===== src/rtl/f_pc_ctrl_pkg.sv =====
`default_nettype none
// +--------------------------------------------------------------------------+
// | f_pc_ctrl_pkg : shared types, address defaults and fetch-legality helper |
// | Rev 1.0                                                                  |
// +--------------------------------------------------------------------------+
package f_pc_ctrl_pkg;

  typedef enum logic [1:0] {
    ST_BOOT = 2'd0,
    ST_RUN  = 2'd1,
    ST_HOLD = 2'd2,
    ST_PEND = 2'd3
  } pc_state_e;

  localparam logic [31:0] DEF_RESET_PC = 32'h0000_3000;
  localparam logic [31:0] DEF_EXC_PC   = 32'h0000_4180;
  localparam logic [31:0] DEF_IM_BASE  = 32'h0000_3000;
  localparam logic [31:0] DEF_IM_LIMIT = 32'h0000_6FFC;

  // Address error: misaligned word or outside the instruction memory window.
  function automatic logic pc_adel(input logic [31:0] pc,
                                   input logic [31:0] base,
                                   input logic [31:0] limit);
    return (pc[1:0] != 2'b00) || (pc < base) || (pc > limit);
  endfunction

endpackage
`default_nettype wire


===== src/rtl/f_pc_ctrl_if.sv =====
`default_nettype none
// +--------------------------------------------------------------------------+
// | f_pc_ctrl_if : control inputs to and fetch outputs from the PC sequencer |
// | Rev 1.0                                                                  |
// +--------------------------------------------------------------------------+
interface f_pc_ctrl_if;
  logic        stall;
  logic        redir_valid;
  logic [31:0] redir_target;
  logic        exc_req;
  logic        eret_req;
  logic [31:0] epc;
  logic [31:0] F_PC;
  logic        F_valid;
  logic        F_adel;
  logic        pend_valid;

  modport master (
    output stall, redir_valid, redir_target, exc_req, eret_req, epc,
    input  F_PC, F_valid, F_adel, pend_valid
  );

  modport slave (
    input  stall, redir_valid, redir_target, exc_req, eret_req, epc,
    output F_PC, F_valid, F_adel, pend_valid
  );
endinterface
`default_nettype wire


===== src/rtl/f_redir_buf.sv =====
`default_nettype none
// +--------------------------------------------------------------------------+
// | f_redir_buf : one-entry redirect target buffer, clear beats load         |
// | Rev 1.0                                                                  |
// +--------------------------------------------------------------------------+
module f_redir_buf (
  input  logic        clk,
  input  logic        rst_n,
  input  logic        load,
  input  logic        clear,
  input  logic [31:0] din,
  output logic [31:0] dout,
  output logic        valid
);
  logic [31:0] target_q, target_d;
  logic        valid_q, valid_d;

  always_comb begin
    target_d = target_q;
    valid_d  = valid_q;
    if (clear) begin
      valid_d = 1'b0;
    end else if (load) begin
      target_d = din;
      valid_d  = 1'b1;
    end
  end

  always_ff @(posedge clk or negedge rst_n) begin
    if (!rst_n) begin
      target_q <= 32'h0;
      valid_q  <= 1'b0;
    end else begin
      target_q <= target_d;
      valid_q  <= valid_d;
    end
  end

  assign dout  = target_q;
  assign valid = valid_q;
endmodule
`default_nettype wire


===== src/rtl/f_pc_ctrl.sv =====
`default_nettype none
// +--------------------------------------------------------------------------+
// | f_pc_ctrl : F-stage PC sequencer (boot, sequential, redirect, stall,     |
// |             buffered redirect, optional exception entry EXC_REDIRECT_EN) |
// | Rev 1.0                                                                  |
// +--------------------------------------------------------------------------+
module f_pc_ctrl
  import f_pc_ctrl_pkg::*;
#(
  parameter logic [31:0] RESET_PC = DEF_RESET_PC,
  parameter logic [31:0] EXC_PC   = DEF_EXC_PC,
  parameter logic [31:0] IM_BASE  = DEF_IM_BASE,
  parameter logic [31:0] IM_LIMIT = DEF_IM_LIMIT
) (
  input  logic        clk,
  input  logic        reset,
  f_pc_ctrl_if.slave  pc_if
);
  pc_state_e   state_q, state_d;
  logic [31:0] f_pc_q, f_pc_d;
  logic        f_valid_q, f_valid_d;
  logic        f_adel_q, f_adel_d;
  logic        buf_load, buf_clear;
  logic [31:0] buf_dout;
  logic        buf_valid;
  logic        exc_take, eret_take;
  logic [31:0] eret_pc;

`ifdef EXC_REDIRECT_EN
  assign exc_take  = pc_if.exc_req;
  assign eret_take = pc_if.eret_req;
  assign eret_pc   = pc_if.epc;
`else
  logic unused_exc;
  assign unused_exc = ^{pc_if.exc_req, pc_if.eret_req, pc_if.epc};
  assign exc_take   = 1'b0;
  assign eret_take  = 1'b0;
  assign eret_pc    = 32'h0;
`endif

  always_comb begin
    state_d   = state_q;
    f_pc_d    = f_pc_q;
    f_valid_d = f_valid_q;
    buf_load  = 1'b0;
    buf_clear = 1'b0;
    if (state_q == ST_BOOT) begin
      f_valid_d = 1'b1;
      state_d   = ST_RUN;
    end else if (exc_take) begin
      f_pc_d    = EXC_PC;
      buf_clear = 1'b1;
      state_d   = ST_RUN;
    end else if (pc_if.stall) begin
      // A redirect seen while stalled is parked so it survives the stall.
      if (pc_if.redir_valid) begin
        buf_load = 1'b1;
        state_d  = ST_PEND;
      end else if (state_q == ST_RUN) begin
        state_d = ST_HOLD;
      end
    end else begin
      buf_clear = 1'b1;
      state_d   = ST_RUN;
      if (eret_take) begin
        f_pc_d = eret_pc;
      end else if (pc_if.redir_valid) begin
        f_pc_d = pc_if.redir_target;
      end else if (state_q == ST_PEND) begin
        f_pc_d = buf_dout;
      end else begin
        f_pc_d = f_pc_q + 32'd4;
      end
    end
    f_adel_d = pc_adel(f_pc_d, IM_BASE, IM_LIMIT);
  end

  always_ff @(posedge clk or negedge reset) begin
    if (!reset) begin
      state_q   <= ST_BOOT;
      f_pc_q    <= RESET_PC;
      f_valid_q <= 1'b0;
      f_adel_q  <= 1'b0;
    end else begin
      state_q   <= state_d;
      f_pc_q    <= f_pc_d;
      f_valid_q <= f_valid_d;
      f_adel_q  <= f_adel_d;
    end
  end

  f_redir_buf u_redir_buf (
    .clk   (clk),
    .rst_n (reset),
    .load  (buf_load),
    .clear (buf_clear),
    .din   (pc_if.redir_target),
    .dout  (buf_dout),
    .valid (buf_valid)
  );

  assign pc_if.F_PC       = f_pc_q;
  assign pc_if.F_valid    = f_valid_q;
  assign pc_if.F_adel     = f_adel_q;
  assign pc_if.pend_valid = buf_valid;
endmodule
`default_nettype wire

===== src/flat_wrapper.sv =====
// flat-port wrapper written by rule: the top's interface ports become plain ports
module f_pc_ctrl_flat import f_pc_ctrl_pkg::*;
#(
  parameter logic [31:0] RESET_PC = DEF_RESET_PC,
  parameter logic [31:0] EXC_PC   = DEF_EXC_PC,
  parameter logic [31:0] IM_BASE  = DEF_IM_BASE,
  parameter logic [31:0] IM_LIMIT = DEF_IM_LIMIT
)
  (clk, reset, pc_if_stall, pc_if_redir_valid, pc_if_redir_target, pc_if_exc_req, pc_if_eret_req, pc_if_epc, pc_if_F_PC, pc_if_F_valid, pc_if_F_adel, pc_if_pend_valid);
  f_pc_ctrl_if pc_if_i ();
  input  logic clk;
  input  logic reset;
  input wire logic [$bits(pc_if_i.stall)-1:0] pc_if_stall;
  input wire logic [$bits(pc_if_i.redir_valid)-1:0] pc_if_redir_valid;
  input wire logic [$bits(pc_if_i.redir_target)-1:0] pc_if_redir_target;
  input wire logic [$bits(pc_if_i.exc_req)-1:0] pc_if_exc_req;
  input wire logic [$bits(pc_if_i.eret_req)-1:0] pc_if_eret_req;
  input wire logic [$bits(pc_if_i.epc)-1:0] pc_if_epc;
  output wire logic [$bits(pc_if_i.F_PC)-1:0] pc_if_F_PC;
  output wire logic [$bits(pc_if_i.F_valid)-1:0] pc_if_F_valid;
  output wire logic [$bits(pc_if_i.F_adel)-1:0] pc_if_F_adel;
  output wire logic [$bits(pc_if_i.pend_valid)-1:0] pc_if_pend_valid;
  assign pc_if_i.stall = pc_if_stall;
  assign pc_if_i.redir_valid = pc_if_redir_valid;
  assign pc_if_i.redir_target = pc_if_redir_target;
  assign pc_if_i.exc_req = pc_if_exc_req;
  assign pc_if_i.eret_req = pc_if_eret_req;
  assign pc_if_i.epc = pc_if_epc;
  assign pc_if_F_PC = pc_if_i.F_PC;
  assign pc_if_F_valid = pc_if_i.F_valid;
  assign pc_if_F_adel = pc_if_i.F_adel;
  assign pc_if_pend_valid = pc_if_i.pend_valid;
  f_pc_ctrl #(.RESET_PC(RESET_PC), .EXC_PC(EXC_PC), .IM_BASE(IM_BASE), .IM_LIMIT(IM_LIMIT)) u_core (.clk(clk), .reset(reset), .pc_if(pc_if_i));
endmodule

===== config.mk =====
export PLATFORM = ihp-sg13g2
export DESIGN_NAME = f_pc_ctrl_flat
export DESIGN_NICKNAME = d
export VERILOG_FILES = /design/src/rtl/f_pc_ctrl_pkg.sv /design/src/rtl/f_pc_ctrl_if.sv /design/src/rtl/f_redir_buf.sv /design/src/rtl/f_pc_ctrl.sv /design/src/flat_wrapper.sv
export SDC_FILE = /design/constraint.sdc
export NUM_CORES = 1
export LEC_CHECK = 0
export ABC_AREA = 0
export BUFFER_PORTS_ARGS = -buffer_cell sg13g2_buf_2
export CORE_MARGIN = 25
export CORE_UTILIZATION = 50
export CTS_CLUSTER_DIAMETER = 200
export DETAILED_ROUTE_END_ITERATION = 6
export PLACE_DENSITY_LB_ADDON = 0.25
export SYNTH_ARGS = -nofsm -noshare
export SYNTH_HDL_FRONTEND = slang
export SYNTH_SLANG_ARGS = --single-unit

===== constraint.sdc =====
create_clock -name clk -period 4.9 [get_ports clk]
set_clock_uncertainty 0.15 [all_clocks]
set_input_delay 0.98 -clock clk [delete_from_list [all_inputs] [get_ports clk]]
set_output_delay 0.98 -clock clk [all_outputs]
set_load 0.02 [all_outputs]

==> metrics.md, run 1 <==
| Metric | Value |
|---|---|
| Share of total power in sequential cells | 57.5% |
| Power density relative to cell area | 186.3 nW/um2 |
| Switching portion of total power | between 20% and 30% |
| Starting Density | 51.31% |
| Share of synthesized area occupied by flip-flops and latches | 44.50% |
| Top cells by area in the synthesized netlist | dfrbpq_1 (44%), mux2_1 (7.6%), o21ai_1 (5.7%) |
| Synth warn | 1 |
| Data arrival time of the critical path | 2860 ps |
| Leak pwr | 434.7 nW |
| Cell row count | 32 |
| Remaining antenna violation count after routing | 0 |
| Final-layout fill cell count | 822 |
| Final core occ | 57.83% |
| DIE AREA | 30020 um2 |
| Nets | 633 |
| Final hold violation count | 0 |
| Final WS setup | roughly 2100 ps |
| Status | complete, but fails checks |
| Max-fanout violation count | 1 |
| Worst Tran Pin Value | approximately 620 ps |
| Vertical die dimension | 173.3 um |
| Worst stage delay on the critical path | approximately 220 ps |
| Residual overflow from global routing | 0 |
| Highest ir drop seen on vdd | 0.002459 V |
| Boundary Pins | around 110 |
| Worst Setup Path Type | in -> reg |
| Switching power | between 300 and 400 uW |
| Number of vias after detailed routing | about 4000 |
| Endpoint of the worst-slack reg-to-reg timing path | u_core.pc_if.F_adel$_DFF_PN0_ |
| Worst Setup SP | pc_if_stall |
| Cell area after layout | 8562 um2 |
| Number of hold buffers added after CTS | 0 |
| Cell depth of the worst flop-to-flop path | 9 |
| Crit path time final | 2793 ps |
| Clock-pin slew of the registers on the worst-case setup and hold paths | 30 ps |
| Setup slack of the most critical reg-to-reg path | 2440 ps |
| Buffer depth of the longest clock path | 2 |
| Number of buffers inserted to repair setup after CTS | 0 |
| Number of iterations in the first detailed-routing pass | 4 |
| Top FF cell, synth | dfrbpq_1 |
| Data required time of the critical path | around 5000 ps |
| Via-per-instance ratio | 6.907 |
| Number of pins exceeding their max-slew limit in the final report | 0 |
| Number of antenna cells inserted | 0 |
| Headroom to the max-slew limit | between 70% and 80% |
| Routed WL | 17570 um |
| Failing checks | max-fanout violations |
| Worst hold path cell count | 1 |
| Overall global routing resource usage | 7.946% |
| Unique cell type count in the Yosys netlist | 35 |
| Number of nets in the synthesized netlist | 542 |
| Metal3 routed wirelength | 8827 um |
| Worst-case hold path end point | u_core.pc_if.F_valid$_DFFE_PN0P_ |
| Number of buffers created by CTS | 17 |
| Synthesized area per cell | between 15 and 20 um2 |
| Number of levels in the clock H-tree | 4 |
| Final-layout setup total negative slack | 0 ps |
| Crit end category | register |
| Number of maximum-capacitance violations | 0 |
| Post-synthesis sequential element count | 69 |
| Cell repeated most along the worst path | buf_1 |
| Drt initial violations | between 300 and 400 |
| Leading post-synthesis cells by instance count | dfrbpq_1 (69), o21ai_1 (48), nand2_1 (34) |
| Share of final-layout standard cells stronger than drive strength 1 | 16.96% |
| Critical-path cell list | buf_2 -> inv_1 -> nand2_1 -> buf_1 -> buf_1 -> buf_1 -> buf_1 -> o21ai_1 -> nor4_2 -> nand4_1 -> or4_1 |
| Detailed-placement wirelength estimate | 13810 um |
| Fmax | 358.0 MHz |
| Width of the chip | between 150 and 200 um |
| Detailed-route wire length per cell | 30.71 um |
| Dpl ws | around 1800 ps |
| Slowest library cell on the worst path | or4_1 |
| Post-synthesis cell count | 472 |
| Netlist area before placement | 7597 um2 |
| Drt drc | 0 |
| Largest net degree at the start of global routing | 17 |
| Metal4 WL post-DR | 690 um |
| Internal portion of total power | 1.224 mW |
| P&R area growth vs syn | 12.71% |
| First-pass GRT wire length | 27450 um |
| CTS tree | built |
| Combinational Power Share | 16.5% |
| Crit Reg-Reg Startpoint | u_core.pc_if.F_PC[2]$_DFF_PN0_ |
| Initial antenna violation count | 0 |
| Post-synth top area share | 44.50% |
| Number of global-route vias before repair | approximately 4100 |
| Total number of clock tree sinks | between 60 and 70 |
| Highest fanout seen on the critical path | 8 |
| Root buffer selected by CTS | buf_4 |
| Placed instance area | slightly above 8000 um2 |
| Sum of routed wire segments on Metal2 | between 8000 and 9000 um |
| Cell taking the most area after synthesis | dfrbpq_1 |
| Number of tap cells inserted | 0 |
| Most used standard cell by instance count after synthesis | dfrbpq_1 |
| Unrepaired setup endpoints after global routing | no |
| Port Buffers | 70 |
| Top layer used by detailed routing | Metal5 |
| Gates resized, CTS repair | 0 |
| Later-pin clock latency in the skew report | 330 ps |
| Routability Congestion | around 0.50 |
| Share of the cycle needed by the critical path after routing | a little under three fifths |
| Area of the core | 14810 um2 |
| Portion of total power attributed to the clock network | between 20% and 30% |
| Count of final setup violators | 0 |
| Launch point of the worst hold path | u_core.pc_if.F_valid$_DFFE_PN0P_ |
| Path class of the lowest-slack min-delay path | reg -> reg |
| CP Launch Type | input port |
-- worst max-delay path, delay by kind of cell --
family	cells	cell delay [ps]
and+or+nand+nor	4	730
AOI/OAI and AO/OA	1	130
buffers and inverters	6	1010
-- placed cells by master (no fill, tap or decap), drive strengths merged, types with 11 or more instances in the layout --
cell    count
buf       129
dfrbpq     69
o21ai      48
inv        36
nand2      34
mux2       33
a21oi      31
nor2       28
nand3      19
nor4       17
a21o       16
a22oi      16
nand4      12
a221oi     11
-- metrics by stage --
step	power [mW]	hold WS, ps	std cells
finish	1.595	134.9	572
global route	1.665	162.8	572
CTS	1.602	136.3	572
floorplan	1.087	129.1	472
global placement	1.178	123.9	544
detailed placement	1.184	127.3	544
-- state kept, by name, summed over array words and instances (netlist names) --
register	count
u_core.state_q	2
u_core.u_redir_buf.dout	32
u_core.pc_if.F_adel	1
u_core.u_redir_buf.valid	1
u_core.pc_if.F_valid	1
u_core.pc_if.F_PC	32
-- power by group through the flow --
stage / combinational, mW / clock (mW) / sequential, mW
finish: 0.263 / 0.415 / 0.917
global route: 0.290 / 0.449 / 0.926
CTS: 0.264 / 0.422 / 0.915
detailed placement: 0.262 / 0 / 0.922
global placement: 0.259 / 0 / 0.919
floorplan: 0.162 / 0 / 0.925
-- worst max path at each step --
stage	end	depth (start not counted)
final	u_core.pc_if.F_adel$_DFF_PN0_	11
after global routing	u_core.pc_if.F_adel$_DFF_PN0_	11
after CTS	u_core.pc_if.F_adel$_DFF_PN0_	11
after detailed placement	u_core.pc_if.F_adel$_DFF_PN0_	11
after global placement	u_core.pc_if.F_adel$_DFF_PN0_	11
after floorplan	u_core.pc_if.F_adel$_DFF_PN0_	9
-- logic make-up (layout without fill, tap and decap cells) --
logic type	count (synthesis)	after routing	synth area share (%)
and+or+nand+nor	181	181	23.31
AOI/OAI and AO/OA	122	122	16.50
DFF	69	69	44.50
buffers and inverters	65	165	7.404
muxes	33	33	7.906
xor gates and xnor gates	2	2	0.3822
-- cell type report --
| class | count | area [um2] | share of cell area (%) |
|---|---|---|---|
| inverters | 25 | 136.1 | 1.589 |
| repair buffers | 112 | 939.9 | 10.98 |
| clock buffers | 17 | 391.9 | 4.577 |
| multi-input cells | 338 | 3654 | 42.68 |
| clock inverters | 11 | 59.88 | 0.6993 |
| flip-flops and latches | 69 | 3380 | 39.48 |
-- metal layers --
metal	global-route usage [%]	vias to the layer above
Metal4	0.2189	2
Metal5	0	-
Metal1	-	1942
Metal3	14.21	142
Metal2	17.69	1865
(Power assumes the default switching activity.)
==> run 2, diff against run 1 <==
==> constraint.sdc (replaced) <==
create_clock -name clk -period 2.95 [get_ports clk]
set_clock_uncertainty 0.15 [all_clocks]
set_input_delay 0.59 -clock clk [delete_from_list [all_inputs] [get_ports clk]]
set_output_delay 0.59 -clock clk [all_outputs]
set_load 0.02 [all_outputs]
==> run 2 against run 1 <==
  * The run still ends with max-fanout violations unresolved
  * Sequential power increased by 66%
  * Combinational power increased by 66%
  * Critical endpoint unchanged
  * Clock-buffer cell count unchanged
  * Via count decreased by 1.5%
==> metrics.md, run 2 (same netlist as run 1, synthesis figures left out) <==
| Metric | Value |
|---|---|
| Data required time of the critical path | 3010 ps (was 4970 ps) |
| Sum of routed wire segments on Metal2 | 8037 um (was 8044 um) |
| Largest net degree at the start of global routing | 17 (unchanged) |
| DIE AREA | 30020 um2 (unchanged) |
| Number of hold buffers added after CTS | 0 (unchanged) |
| Vertical die dimension | 173.3 um (unchanged) |
| Final-layout setup total negative slack | 0 ps (unchanged) |
| Total number of clock tree sinks | 69 (unchanged) |
| Share of final-layout standard cells stronger than drive strength 1 | 17.42% (was 16.96%) |
| Unrepaired setup endpoints after global routing | no (unchanged) |
| Metal4 WL post-DR | 589 um (was 690 um) |
| P&R area growth vs syn | 12.97% (was 12.71%) |
| Area of the core | 14810 um2 (unchanged) |
| Number of levels in the clock H-tree | 4 (unchanged) |
| Power density relative to cell area | 308.7 nW/um2 (was 186.3 nW/um2) |
| Residual overflow from global routing | 0 (unchanged) |
| Path class of the lowest-slack min-delay path | reg -> reg (unchanged) |
| Crit end category | register (unchanged) |
| Worst Tran Pin Value | 426.0 ps (was 623.8 ps) |
| Starting Density | 51.31% (unchanged) |
| Count of final setup violators | 0 (unchanged) |
| Dpl ws | 479.4 ps (was 1835 ps) |
| Drt drc | 0 (unchanged) |
| Root buffer selected by CTS | buf_4 (unchanged) |
| Final WS setup | 523.7 ps (was 2107 ps) |
| Crit path time final | approximately 2400 ps |
| Number of antenna cells inserted | 0 (unchanged) |
| Nets | 635 (was 633) |
| Routed WL | 17380 um (was 17570 um) |
| Via-per-instance ratio | 6.780 (was 6.907) |
| Data arrival time of the critical path | 2490 ps (was 2860 ps) |
| Port Buffers | 70 (unchanged) |
| Number of iterations in the first detailed-routing pass | 4 (unchanged) |
| Critical-path cell list | nand3_1 -> or4_1 -> buf_1 -> o21ai_1 -> a21oi_1 -> or2_1 -> or4_1 -> or4_1 -> or4_1 (was buf_2 -> inv_1 -> nand2_1 -> buf_1 -> buf_1 -> buf_1 -> buf_1 -> o21ai_1 -> nor4_2 -> nand4_1 -> or4_1) |
| CTS tree | built (unchanged) |
| Leak pwr | 430.0 nW (was 434.7 nW) |
| Number of tap cells inserted | 0 (unchanged) |
| Gates resized, CTS repair | 0 (unchanged) |
| Initial antenna violation count | 0 (unchanged) |
| Width of the chip | 173.3 um (unchanged) |
| Final-layout fill cell count | 839 (was 822) |
| Number of buffers inserted to repair setup after CTS | 0 (unchanged) |
| Max-fanout violation count | 1 (unchanged) |
| First-pass GRT wire length | 27140 um (was 27450 um) |
| Detailed-route wire length per cell | 30.28 um (was 30.71 um) |
| Slowest library cell on the worst path | or4_1 (unchanged) |
| Commonest non-fill, non-tap cells in the layout | buf_2 (73), dfrbpq_1 (69), o21ai_1 (48) (was buf_2 (70), dfrbpq_1 (69), o21ai_1 (48)) |
| Cell area after layout | 8582 um2 (was 8562 um2) |
| Boundary Pins | 105 (unchanged) |
| Number of buffers created by CTS | 17 (unchanged) |
| Detailed-placement wirelength estimate | 13790 um (was 13810 um) |
| Metal3 routed wirelength | 8731 um (was 8827 um) |
| Highest fanout seen on the critical path | 8 (unchanged) |
| Fmax | approximately 410 MHz |
| Clock-pin slew of the registers on the worst-case setup and hold paths | 30 ps (about the same) |
| Worst Setup Path Type | reg -> reg (was in -> reg) |
| Headroom to the max-slew limit | 83.01% (was 75.12%) |
| Number of maximum-capacitance violations | 0 (unchanged) |
| Placed instance area | 8130 um2 (was 8110 um2) |
| Overall global routing resource usage | 7.834% (was 7.946%) |
| Setup slack of the most critical reg-to-reg path | 520 ps (was 2440 ps) |
| Worst stage delay on the critical path | 400 ps (was 220 ps) |
| Cell row count | 32 (unchanged) |
| Highest ir drop seen on vdd | 0.003928 V (was 0.002459 V) |
| Failing checks | max-fanout violations (unchanged) |
| Buffer depth of the longest clock path | 2 (unchanged) |
| Routability Congestion | 0.5155 (was 0.5047) |
| Final hold violation count | 0 (unchanged) |
| Number of pins exceeding their max-slew limit in the final report | 0 (unchanged) |
| Number of global-route vias before repair | 3986 (was 4132) |
| Remaining antenna violation count after routing | 0 (unchanged) |
| Post-route total power | 2.649 mW (was 1.595 mW) |
| Cell repeated most along the worst path | or4_1 (was buf_1) |
| Share of the cycle needed by the critical path after routing | 82.25% |
| Cell count after placement | 546 (was 544) |
| Fin cells | 574 (was 572) |
| Status | complete, but fails checks (unchanged) |
| Later-pin clock latency in the skew report | 330 ps (about the same) |
| CP Launch Type | register (was input port) |
| Drt initial violations | 298 (was 318) |
| Number of vias after detailed routing | 3892 (was 3951) |
| Leading cell type in the layout, fill and taps excluded | buf_2 (unchanged) |
==> run 2: cell count changes in the layout (fill, tap and decap cells not counted), sizes merged <==
cell,previous run,this run
buf,129,131
==> run 2: routing by layer <==
metal | GRT usage [%] | share of wire [%] | vias up
Metal1 | - | - | 1950
Metal2 | 17.88 | 46 | 1814
Metal3 | 13.76 | 50 | 124
Metal4 | 0.1022 | 3.4 | 4
Metal5 | 0 | 0.12 | -
==> run 2: final cells by class <==
cell class	count	area (um2)	area share, %
Multi-Input combinational cell	338	3654	42.58
Sequential cell	69	3380	39.39
Timing Repair Buffer	114	959.8	11.18
Clock buffer	17	391.9	4.567
Inverter	25	136.1	1.586
Clock inverter	11	59.88	0.6977
==> run 2: final timing paths <==
check	start	endpoint	cells after the start
min	u_core.pc_if.F_valid$_DFFE_PN0P_	u_core.pc_if.F_valid$_DFFE_PN0P_	1
min in group asynchronous	reset	u_core.u_redir_buf.dout[26]$_DFFE_PN0P_	1
max reg2reg	u_core.pc_if.F_PC[2]$_DFF_PN0_	u_core.pc_if.F_adel$_DFF_PN0_	9
max	u_core.pc_if.F_PC[2]$_DFF_PN0_	u_core.pc_if.F_adel$_DFF_PN0_	9
min reg2reg	u_core.pc_if.F_valid$_DFFE_PN0P_	u_core.pc_if.F_valid$_DFFE_PN0P_	1
max in group asynchronous	reset	u_core.pc_if.F_PC[5]$_DFF_PN0_	4
==> run 2: report_power, final <==
part	internal [mW]	switching, mW
clock	0.419	0.270
sequential	1.43	0.0935
combinational	0.185	0.251
total	2.03	0.615
==> run 2: critical path: cells and delay by family (launching register included) <==
family | cells | cell delay [ps]
buffers and inverters | 1 | 180
AOI/OAI and AO/OA | 2 | 230
DFF | 1 | 260
and+or+nand+nor | 6 | 1490
==> run 2: per-stage QoR <==
| stage | util (%) | hold slack, ps |
|---|---|---|
| 3_5_place_dp | 54.91 | 127.6 |
| 3_3_place_gp | 54.91 | 123.4 |
| 5_1_grt | 57.97 | 151.3 |
| 2_1_floorplan | - | 129.1 |
| 6_report | 57.97 | 130.4 |
| 4_1_cts | 57.97 | 136.8 |
==> run 3, diff against run 2 <==
==> constraint.sdc (replaced) <==
create_clock -name clk -period 2.25 [get_ports clk]
set_clock_uncertainty 0.15 [all_clocks]
set_input_delay 0.45 -clock clk [delete_from_list [all_inputs] [get_ports clk]]
set_output_delay 0.45 -clock clk [all_outputs]
set_load 0.02 [all_outputs]
==> run 3 against run 2 <==
  * The flow still finishes with violations (max-fanout violations)
  * Core utilization is 1.8 points higher
  * Worst setup slack lost 390 ps
  * Wire length rose by 4.7%
  * Largest cell class unchanged
==> metrics.md, run 3 (same netlist as run 1, synthesis figures left out) <==
| Metric | Value |
|---|---|
| Status | complete, but fails checks (unchanged) |
| Failing checks | max-fanout violations (unchanged) |
| Internal portion of total power | 2.686 mW (was 2.034 mW) |
| Leading cell type in the layout, fill and taps excluded | buf_2 (unchanged) |
| Drt initial violations | 421 (was 298) |
| Routed WL | 18190 um (was 17380 um) |
| Starting Density | 51.31% (unchanged) |
| Placed instance area | 8357 um2 (was 8130 um2) |
| Boundary Pins | 105 (unchanged) |
| Switching portion of total power | 23.55% (was 23.22%) |
| P&R area growth vs syn | 16.38% (was 12.97%) |
| Number of global-route vias before repair | 4131 (was 3986) |
| Number of levels in the clock H-tree | 4 (unchanged) |
| Portion of total power attributed to the clock network | 26.0% (about the same) |
| Remaining antenna violation count after routing | 0 (unchanged) |
| Largest net degree at the start of global routing | 17 (unchanged) |
| Drt drc | 0 (unchanged) |
| First-pass GRT wire length | 28110 um (was 27140 um) |
| Number of tap cells inserted | 0 (unchanged) |
| Number of maximum-capacitance violations | 0 (unchanged) |
| Clock-pin slew of the registers on the worst-case setup and hold paths | 30 ps (about the same) |
| Sequential Area | 3380 um2 (unchanged) |
| Fmax | 472.0 MHz (was 412.2 MHz) |
| Unrepaired setup endpoints after global routing | no (unchanged) |
| Vertical die dimension | 173.3 um (unchanged) |
| Final WS setup | 131.5 ps (was 523.7 ps) |
| Residual overflow from global routing | 0 (unchanged) |
| Buffer depth of the longest clock path | 2 (unchanged) |
| Power density relative to cell area | 397.4 nW/um2 (was 308.7 nW/um2) |
| Root buffer selected by CTS | buf_4 (unchanged) |
| Highest fanout seen on the critical path | 7 (was 8) |
| Combinational Power Share | 17.8% (was 16.5%) |
| Crit path time final | 2118 ps (was 2426 ps) |
| DIE AREA | 30020 um2 (unchanged) |
| Overall global routing resource usage | 8.177% (was 7.834%) |
| Port Buffers | 70 (unchanged) |
| Width of the chip | 173.3 um (unchanged) |
| Multi-input combinational cell area | 3654 um2 (unchanged) |
| CP Launch Type | register (unchanged) |
| Worst Tran Pin Value | 371.9 ps (was 426.0 ps) |
| Final core occ | 59.72% (was 57.97%) |
| Post-route total power | 3.514 mW (was 2.649 mW) |
| Total number of clock tree sinks | 69 (unchanged) |
| Number of iterations in the first detailed-routing pass | 5 (was 4) |
| Dpl ws | 85.19 ps (was 479.4 ps) |
| Data arrival time of the critical path | 2190 ps (was 2490 ps) |
| Initial antenna violation count | 0 (unchanged) |
| Final-layout setup total negative slack | 0 ps (unchanged) |
| Data required time of the critical path | 2320 ps (was 3010 ps) |
| Share of final-layout standard cells stronger than drive strength 1 | 18.74% (was 17.42%) |
| Number of buffers created by CTS | 17 (unchanged) |
| Nets | 664 (was 635) |
| Share of total power in sequential cells | 56.2% (was 57.5%) |
| Crit end category | register (unchanged) |
| Number of antenna cells inserted | 0 (unchanged) |
| Cell row count | 32 (unchanged) |
| Final hold violation count | 0 (unchanged) |
| Via-per-instance ratio | 6.788 (was 6.780) |
| Leak pwr | 417.9 nW (was 430.0 nW) |
| Detailed-placement wirelength estimate | 14390 um (was 13790 um) |
| Fin cells | 603 (was 574) |
| Share of the cycle needed by the critical path after routing | 94.15% (was 82.25%) |
| Worst Setup Path Type | reg -> reg (unchanged) |
| Later-pin clock latency in the skew report | 340 ps (was 330 ps) |
| CTS tree | built (unchanged) |
| Commonest non-fill, non-tap cells in the layout | buf_2 (83), dfrbpq_1 (69), buf_1 (57) (was buf_2 (73), dfrbpq_1 (69), o21ai_1 (48)) |
| Hold Worst Slack | 134.7 ps (was 130.4 ps) |
| Switching power | 827.5 uW (was 615.1 uW) |
| Number of pins exceeding their max-slew limit in the final report | 0 (unchanged) |
| Headroom to the max-slew limit | 85.17% (was 83.01%) |
| Detailed-route wire length per cell | 30.17 um (was 30.28 um) |
| Highest ir drop seen on vdd | 0.003795 V (was 0.003928 V) |
| Path class of the lowest-slack min-delay path | in -> reg (was reg -> reg) |
| Cell area after layout | 8842 um2 (was 8582 um2) |
| Number of vias after detailed routing | 4093 (was 3892) |
| Final-layout fill cell count | 810 (was 839) |
| Count of final setup violators | 0 (unchanged) |
| Routability Congestion | 0.5027 (was 0.5155) |
| Area of the core | 14810 um2 (unchanged) |
| Max-fanout violation count | 1 (unchanged) |
| Cell count after placement | 572 (was 546) |
==> run 3: cell types whose count changed in the layout (fill, tap and decap cells not counted) <==
| cell | delta |
|---|---|
| buf_1 | +16 |
| buf_2 | +10 |
| buf_4 | +2 |
| buf_8 | +1 |
==> run 3: final timing paths <==
kind / to / cells past startpoint / start / slack, ps
worst min register to register: u_core.pc_if.F_valid$_DFFE_PN0P_ / 1 / u_core.pc_if.F_valid$_DFFE_PN0P_ / 140
min in group asynchronous: u_core.u_redir_buf.dout[31]$_DFFE_PN0P_ / 1 / reset / 210
max in group asynchronous: u_core.pc_if.F_PC[7]$_DFF_PN0_ / 3 / reset / 1180
worst max register to register: u_core.pc_if.F_adel$_DFF_PN0_ / 9 / u_core.pc_if.F_PC[9]$_DFF_PN0_ / 130
worst min-delay path: u_core.u_redir_buf.dout[16]$_DFFE_PN0P_ / 3 / pc_if_redir_target[16] / 130
worst max-delay path: u_core.pc_if.F_adel$_DFF_PN0_ / 9 / u_core.pc_if.F_PC[9]$_DFF_PN0_ / 130
==> run 3: timing repair <==
action / CTS / global route
hold buffers: 0 / 0
setup endpoints to repair: 0 / 1
endpoints found under the hold margin: 0 / 0
resized for setup: 0 / 1
setup buffers: 0 / 3
==> run 3: final cells by class <==
type,count,area share (%)
Inverter,25,1.539
Timing Repair Buffer,143,13.79
Clock inverter,11,0.6772
Sequential cell,69,38.23
Clock buffer,17,4.433
Multi-Input combinational cell,338,41.33
==> run 3: power by group through the flow <==
stage	clock, mW	combinational [mW]	sequential [mW]
6_report	0.915	0.625	1.97
3_5_place_dp	0	0.619	1.99
4_1_cts	0.922	0.624	1.97
2_1_floorplan	0	0.353	2.01
3_3_place_gp	0	0.610	1.98
5_1_grt	0.990	0.686	1.99
==> run 3: routing by layer <==
| layer | wire length (um) | up-vias | global-route usage (%) |
|---|---|---|---|
| Metal1 | - | 2013 | - |
| Metal2 | 8588 | 1933 | 19.19 |
| Metal3 | 8930 | 143 | 13.96 |
| Metal4 | 659 | 4 | 0.08758 |
| Metal5 | 12 | - | 0 |
==> run 3: critical path: stages (launching register included) <==
cell and delay [ps]:
dfrbpq_1 240, nand3_1 210, or4_1 330, buf_1 160
nor4_1 190, o21ai_1 100, a22oi_1 150, nand3b_1 110
or4_1 180, or4_1 190
